`src/rtl/fifo_serial_tx_pkg.sv`:
```
// fifo_serial_tx_pkg
// Shared definitions for the FIFO-fed serial transmitter: default
// parameter values and the 3-bit FSM state encodings.
// Ports: none (package).
package fifo_serial_tx_pkg;

   localparam int CLKS_PER_BIT_DEF = 16;
   localparam int PARITY_EN_DEF    = 0;

   localparam logic [2:0] ST_IDLE_ENC   = 3'd0;
   localparam logic [2:0] ST_FETCH_ENC  = 3'd1;
   localparam logic [2:0] ST_LATCH_ENC  = 3'd2;
   localparam logic [2:0] ST_START_ENC  = 3'd3;
   localparam logic [2:0] ST_DATA_ENC   = 3'd4;
   localparam logic [2:0] ST_PARITY_ENC = 3'd5;
   localparam logic [2:0] ST_STOP_ENC   = 3'd6;

   typedef enum logic [2:0] {
      ST_IDLE   = ST_IDLE_ENC,
      ST_FETCH  = ST_FETCH_ENC,
      ST_LATCH  = ST_LATCH_ENC,
      ST_START  = ST_START_ENC,
      ST_DATA   = ST_DATA_ENC,
      ST_PARITY = ST_PARITY_ENC,
      ST_STOP   = ST_STOP_ENC
   } tx_state_e;

endpackage

```
`src/rtl/fifo_serial_tx_baud_cnt.sv`:
```
// tx_baud_cnt
// Bit-period counter for the serial transmitter. Counts 0..CLKS_PER_BIT-1
// and wraps; clear forces the next count to 0 so every state starts on a
// fresh bit period.
// Ports:
//   clk   - clock
//   rst   - asynchronous active-high reset
//   clear - restart the bit period on the next edge
//   tick  - high on the last cycle of the current bit period
module tx_baud_cnt
   import fifo_serial_tx_pkg::*;
#(
   parameter int CLKS_PER_BIT = CLKS_PER_BIT_DEF
) (
   input  logic clk,
   input  logic rst,
   input  logic clear,
   output logic tick
);

   localparam logic [15:0] LAST = 16'(CLKS_PER_BIT - 1);

   logic [15:0] cnt_q;

   always_ff @(posedge clk or posedge rst) begin
      if (rst) begin
         cnt_q <= '0;
      end else if (clear || (cnt_q == LAST)) begin
         cnt_q <= '0;
      end else begin
         cnt_q <= cnt_q + 16'd1;
      end
   end

   assign tick = (cnt_q == LAST);

endmodule

```
`src/rtl/fifo_serial_tx.sv`:
```
// fifo_serial_tx
// Pulls bytes from a FIFO and sends them as 8N1 (or 8E1) serial frames.
// Ports:
//   clk        - clock
//   rst        - asynchronous active-high reset
//   buf_cnt    - FIFO word count, nonzero = byte available
//   fifo_data  - FIFO read data, valid the cycle after the read strobe
//   fifo_rd_en - single-cycle FIFO read strobe
//   tx         - registered serial line, idle high
//   busy       - FSM not idle
//   frame_done - pulse on the last cycle of the stop bit
//   tx_count   - completed frame count, wraps
//
// state  | meaning
// IDLE   | line high, waiting for buf_cnt != 0
// FETCH  | one-cycle FIFO read strobe
// LATCH  | wait for read data, capture it on exit
// START  | start bit (low)
// DATA   | 8 data bits, LSB first
// PARITY | even parity bit (only when PARITY_EN)
// STOP   | stop bit (high), frame_done on its last cycle
module fifo_serial_tx
   import fifo_serial_tx_pkg::*;
#(
   parameter int CLKS_PER_BIT = CLKS_PER_BIT_DEF,
   parameter int PARITY_EN    = PARITY_EN_DEF
) (
   input  logic        clk,
   input  logic        rst,
   input  logic [7:0]  buf_cnt,
   input  logic [7:0]  fifo_data,
   output logic        fifo_rd_en,
   output logic        tx,
   output logic        busy,
   output logic        frame_done,
   output logic [15:0] tx_count
);

   tx_state_e   state_q, state_d;
   logic [7:0]  shreg_q, shreg_d;
   logic [2:0]  bit_idx_q, bit_idx_d;
   logic        par_q, par_d;
   logic        tx_q, tx_d;
   logic [15:0] tx_count_q;
   logic        tick;
   logic        clear;

   tx_baud_cnt #(
      .CLKS_PER_BIT (CLKS_PER_BIT)
   ) u_baud (
      .clk   (clk),
      .rst   (rst),
      .clear (clear),
      .tick  (tick)
   );

   always_ff @(posedge clk or posedge rst) begin
      if (rst) begin
         state_q   <= ST_IDLE;
         shreg_q   <= '0;
         bit_idx_q <= '0;
         par_q     <= 1'b0;
         tx_q      <= 1'b1;
      end else begin
         state_q   <= state_d;
         shreg_q   <= shreg_d;
         bit_idx_q <= bit_idx_d;
         par_q     <= par_d;
         tx_q      <= tx_d;
      end
   end

   always_ff @(posedge clk or posedge rst) begin
      if (rst) begin
         tx_count_q <= '0;
      end else if (frame_done) begin
         tx_count_q <= tx_count_q + 16'd1;
      end
   end

   always_comb begin
      state_d   = state_q;
      shreg_d   = shreg_q;
      bit_idx_d = bit_idx_q;
      par_d     = par_q;
      case (state_q)
         ST_IDLE: begin
            if (buf_cnt != 8'd0) state_d = ST_FETCH;
         end
         ST_FETCH: begin
            state_d = ST_LATCH;
         end
         ST_LATCH: begin
            shreg_d   = fifo_data;
            par_d     = ^fifo_data;
            bit_idx_d = 3'd0;
            state_d   = ST_START;
         end
         ST_START: begin
            if (tick) state_d = ST_DATA;
         end
         ST_DATA: begin
            if (tick) begin
               // index wraps back to 0 after bit 7
               bit_idx_d = bit_idx_q + 3'd1;
               if (bit_idx_q == 3'd7) begin
                  state_d = (PARITY_EN != 0) ? ST_PARITY : ST_STOP;
               end else begin
                  shreg_d = {1'b0, shreg_q[7:1]};
               end
            end
         end
         ST_PARITY: begin
            if (tick) state_d = ST_STOP;
         end
         ST_STOP: begin
            if (tick) state_d = (buf_cnt != 8'd0) ? ST_FETCH : ST_IDLE;
         end
         default: begin
            state_d = ST_IDLE;
         end
      endcase
   end

   // Line level for the coming cycle, derived from the next-state values
   // so tx stays a pure register output.
   always_comb begin
      case (state_d)
         ST_START:  tx_d = 1'b0;
         ST_DATA:   tx_d = shreg_d[0];
         ST_PARITY: tx_d = par_d;
         default:   tx_d = 1'b1;
      endcase
   end

   assign clear      = (state_d != state_q);
   assign fifo_rd_en = (state_q == ST_FETCH);
   assign busy       = (state_q != ST_IDLE);
   assign frame_done = (state_q == ST_STOP) && tick;
   assign tx         = tx_q;
   assign tx_count   = tx_count_q;

endmodule

```
`config.mk`:
```
export PLATFORM = ihp-sg13g2
export DESIGN_NAME = fifo_serial_tx
export DESIGN_NICKNAME = d
export VERILOG_FILES = /design/src/rtl/fifo_serial_tx_pkg.sv /design/src/rtl/fifo_serial_tx_baud_cnt.sv /design/src/rtl/fifo_serial_tx.sv
export SDC_FILE = /design/constraint.sdc
export NUM_CORES = 1
export LEC_CHECK = 0
export CAP_MARGIN = 5
export CELL_PAD_IN_SITES_DETAIL_PLACEMENT = 1
export CELL_PAD_IN_SITES_GLOBAL_PLACEMENT = 1
export CORE_AREA = 20 20 111 181
export CTS_CLUSTER_SIZE = 6
export DETAILED_ROUTE_END_ITERATION = 7
export DIE_AREA = 0 0 131 201
export DONT_BUFFER_PORTS = 1
export PLACE_DENSITY = 0.59
export SYNTH_ARGS = -nofsm -noshare
export SYNTH_HDL_FRONTEND = slang
export SYNTH_SLANG_ARGS = --single-unit
```
`constraint.sdc`:
```
create_clock -name clk -period 1.4 [get_ports clk]
set_input_delay 0.14 -clock clk [delete_from_list [all_inputs] [get_ports clk]]
set_output_delay 0.14 -clock clk [all_outputs]
set_load 0.01 [all_outputs]
```
* Yosys cells after proc, flatten, opt, wreduce, memory -nomap -nowiden *
Index checks and enable logic that the tools add are counted.

storage, ports and cells
  word-level logic and storage cells = 50
  input port bits = 18
  register bits = 48

operators by class
  reduce and logical (&&, ||, !) cells = 9
  equal/unequal tests = 14
  muxes and demuxes = 16
  $add $sub $neg = 3

operators with widths
  kind                     number
  $add A16 B1 Y16 const B  2
  $mux W3                  7
  $pmux W3 S7              1
  $eq A3 B3 Y1 const B     6
  $eq A16 B4 Y1 const B    1
  $mux W16                 1
  $mux W8                  2
  $pmux W8 S2              1
  $eq A3 B2 Y1 const B     3
  $reduce_bool A8 Y1       1
  $reduce_xor A8 Y1        1
  $pmux W3 S2              1
  $ne A2 B2 Y1 const B     2
  $add A3 B1 Y3 const B    1
  $eq A3 B1 Y1 const B     1
  $logic_not A3 Y1         1
  $ne A3 B3 Y1             1
  $pmux W1 S3              1
  $reduce_and A3 Y1        1
  $reduce_bool A3 Y1       1
  $mux W1                  2
  $reduce_and A2 Y1        1
  $reduce_bool A2 Y1       1
  $logic_and A1 B1 Y1      1
  $logic_or A1 B1 Y1       1

* Longest topological paths before layout *
  word-level depth = 7
  mapped depth = 8

* By module *
A second synthesis with hierarchy kept.

second synthesis, totals
  cells, all modules = 258
  area, all modules = 4477.6 µm²

modules (own cells, without submodules)
  module          area each (µm²)  times used  sequential area each (µm²)  cells each
  fifo_serial_tx  3013.3           1           1567.6                      176
  tx_baud_cnt     1464.2           1           783.8                       82

* Least setup slack after synthesis *
OpenSTA, ideal clock, no wires.

  path type = register to register
  start = register u_baud.cnt_q[0]
  end = register tx_count_q[15] (netlist: tx_count[15])
  path buffers = 2
  arrival = 1.174 ns
  path slack = 0.103 ns
  data required time = 1.277 ns
  stages on the path, launching flop included = 8
  clock period less this slack = 1.297 ns
  cell sequence = dfrbpq_1 -> and4_1 -> buf_4 -> nand4_1 -> buf_4 -> nor4_2 -> nand4_1 -> xnor2_1

between the ends
  longest elaborated chain between the ends = 2

RTL lines
  element                 RTL line                       RTL
  from (decl)             fifo_serial_tx_baud_cnt.sv:23  logic [15:0] cnt_q;
  from (signal assigned)  fifo_serial_tx_baud_cnt.sv:31  cnt_q <= cnt_q + 16'd1;
  $eq A16 B4 Y1           fifo_serial_tx_baud_cnt.sv:35  assign tick = (cnt_q == LAST);
  $logic_and A1 B1 Y1     fifo_serial_tx.sv:139          assign frame_done = (state_q == ST_STOP) && tick;
  to (signal assigned)    fifo_serial_tx.sv:77           tx_count_q <= tx_count_q + 16'd1;
  to (decl)               fifo_serial_tx.sv:44           logic [15:0] tx_count_q;

No other way between the ends.
A chain may end at the register's enable or synchronous reset.

* Worst setup path in the final report *
  start = register u_baud.cnt_q[4]
  end = register bit_idx_q[1]

between the ends
  longest elaborated chain between the ends = 3

RTL lines
  element                      RTL line                       RTL
  $eq A16 B4 Y1                fifo_serial_tx_baud_cnt.sv:35
  $ne A2 B2 Y1 (no line)       n/a
  $reduce_and A2 Y1 (no line)  n/a
  to (signal assigned)         fifo_serial_tx.sv:67           bit_idx_q <= bit_idx_d;
  to (decl)                    fifo_serial_tx.sv:41           logic [2:0] bit_idx_q, bit_idx_d;

No other way between the ends.

==> results.md <==
* Largest delay share family, worst path: simple AND/OR/NAND/NOR gates
* Input/output buffers at 0
* Net count after synthesis at 271
* First-pass GRT wire length at 13800 um
* Min-Delay Path Class: in -> reg
* Post-synth cell types at 25
* Leading cell type in the layout, fill and taps excluded: dfrbpq_1
* Cts bufs inserted at 9
* Critical hold path startpoint: fifo_data[7]
* CTS tree: done
* R2r startpoint: u_baud.cnt_q[4]
* I/O pin count at 38
* Synth-to-Final Area Change at 10.3%
* Least-Margin Pin Slew at 267 ps
* P per Cell Area at 553 nW/um2
* Worst r2r path cells at 7
* Status: completed
* CTS max path bufs at 2
* Final worst path period share at 92.1%
* Cells after Synth at 253
* Vias in the first global route at 2053
* DR iter-0 viols at 48
* N_diodes at 0
* Crit start category: register
* H-Tree Depth at 3
* CP Cell Sequence: nor4_2 -> buf_1 -> and4_2 -> buf_2 -> nand2_1 -> or4_1 -> nand3_1
* Worst r2r dst: bit_idx_q[1]
* Hold Path End: shreg_q[7]
* WHS at 63.4 ps
* DRC viols at 0
* Crit-path max FO at 8
* Clk root buf: buf_8
* Worst R2R Setup Slack at 110 ps
* Die outline width at 131 um
* Ratio of cells with drive above 1 in the final layout at 9.90%
* GRT Util Overall at 4.85%
* Register area share after synthesis at 52.7%
* Final Critical Period at 1290 ps
* Final Util at 35.0%
* WP buf/inv at 2
* CTS sink cnt at 48
* Core region area at 14100 um2
* Post-Syn Area at 4460 um2
* Critical Path RT at 1450 ps
* Final TNS setup at 0 ps
* Critical path class: reg -> reg
* Synth area leader: dfrbpq_1
* Post-CTS Setup Inserts at 0
* Well Taps at 0
* Wire per inst at 29.1 um
* Remaining antenna violation count at 0
* Most frequent cells in the layout: dfrbpq_1 (48), nand2_1 (35), buf_1 (32)
* Num rows at 41
* Syn_area_per_cell at 17.6 um2
* Die Area at 26300 um2
* Post-DP HPWL at 6850 um
* Max-fanout violation count at 0
* Post-synth top area share at 52.7%
* Final setup fails at 0
* Flops & latches, synth at 48
* CP endpoint kind: register
* Antenna violations before repair at 0
* Final Hold Viols at 0
* Leak at 571 nW
* Pre-Repair DR Iteration Count at 4
* Worst-Skew Late Latency at 180 ps
* Area contributors post-synth: dfrbpq_1 (53%), xnor2_1 (7.2%), nand2_1 (5.7%), xor2_1 (5.5%), nor2_1 (4.1%)
* Initial Util at 31.7%
* Die Y at 201 um
* Max Fclk at 0.775 GHz
* Maximum vdd ir drop at 3860 uV
* Clock Skew at 2.35 ps
* Total grt overflow at 0
* RSZ-0062 raised after global routing: no
* Slew Limit Fails at 0
* Vias at 1850
* Cell count of the worst hold path at 2
* Max-slew headroom at 89.3%
* Vias/cell at 6.31
* Slowest stage delay, CP at 230 ps
* Crit path DAT at 1340 ps
* Syn. warnings at 1
* Nets at 313
* Final Wtd Congestion at 0.529
* Final wirelength at 8540 um
* Clock Pin Slew Worst Setup and Hold Paths at 30 ps
* Worst path slowest cell: and4_2
* Maxcap violations at 0
* Largest net degree at the start of global routing at 9
## worst register-to-register path, stage delays in order, from the launching register on
cell and delay, ps:
dfrbpq_1 180, nor4_2 200, buf_1 140, and4_2 230
buf_2 150, nand2_1 70, or4_1 160, nand3_1 50
## through the flow
step	worst slack, ps	std cells	total power [mW]	cell area [um2]
final	110	293	2.72	4920
after global routing	2.07	293	2.80	4920
after CTS	19.9	293	2.75	4910
after detailed placement	32.6	284	1.94	4690
after global placement	63.0	284	1.94	4690
after floorplan	103	253	1.92	4460
## registers in the layout, summed over array words and instances (netlist names)
name          count
shreg_q           8
tx_count         16
par_q             1
tx                1
bit_idx_q         3
state_q           3
u_baud.cnt_q     16
## timing repair
action	in CTS	in global routing
resized for setup	0	7
setup endpoints to repair	0	14
hold buffers	0	0
endpoints found under the hold margin	0	0
## area by class of cell
type	instances	area (um2)
Timing Repair Buffer	40	316
Sequential cell	48	2350
Fill cell	987	9140
Multi-Input combinational cell	190	2010
Clock buffer	9	212
Inverter	6	32.7
## routing by layer
metal   track usage [%]  routed length (um)  vias up
Metal5                0                   0        -
Metal4                0                 137        0
Metal1                -                   -      993
Metal2             13.5                4940      833
Metal3             6.84                3460       24
## where the power goes
part | switching, mW | internal [mW]
Clock | 0.330 | 0.472
Sequential | 0.0100 | 1.85
Combinational | 0.0329 | 0.0214
Total | 0.373 | 2.35
## synth_stat cells
master    count
nor2b_1       2
nor3_1        4
nand3_1      19
or4_1         1
and3_1        2
a21o_1        1
dfrbpq_1     48
and4_1        5
and2_1        7
buf_4         2
a22oi_1       8
inv_1         6
a21oi_1       6
nand2_1      35
buf_1         7
o21ai_1      13
nand4_1       8
nor2_1       25
xnor2_1      22
nor3_2        2
xor2_1       17
nand2b_1      3
nand3b_1      1
nor4_2        6
nor4_1        3
## worst max-delay path by stage
stage | from | to | slack [ps] | cells past startpoint
floorplan | u_baud.cnt_q[0] | tx_count[15] | 100 | 7
global placement | u_baud.cnt_q[3] | tx_count[12] | 60 | 7
detailed placement | u_baud.cnt_q[3] | tx_count[12] | 30 | 7
CTS | u_baud.cnt_q[3] | tx_count[12] | 20 | 7
global route | u_baud.cnt_q[4] | tx_count[5] | 2 | 6
finish | u_baud.cnt_q[4] | bit_idx_q[1] | 110 | 7
## logic make-up (layout without fill, tap and decap cells)
logic type | Yosys count | in the layout | synth area share (%)
simple gates | 123 | 123 | 26.0
flops | 48 | 48 | 52.7
xor+xnor | 39 | 39 | 12.7
compound gates | 28 | 28 | 6.09
buf+inv | 15 | 55 | 2.52
No activity file was read; power rests on OpenSTA's default activity.
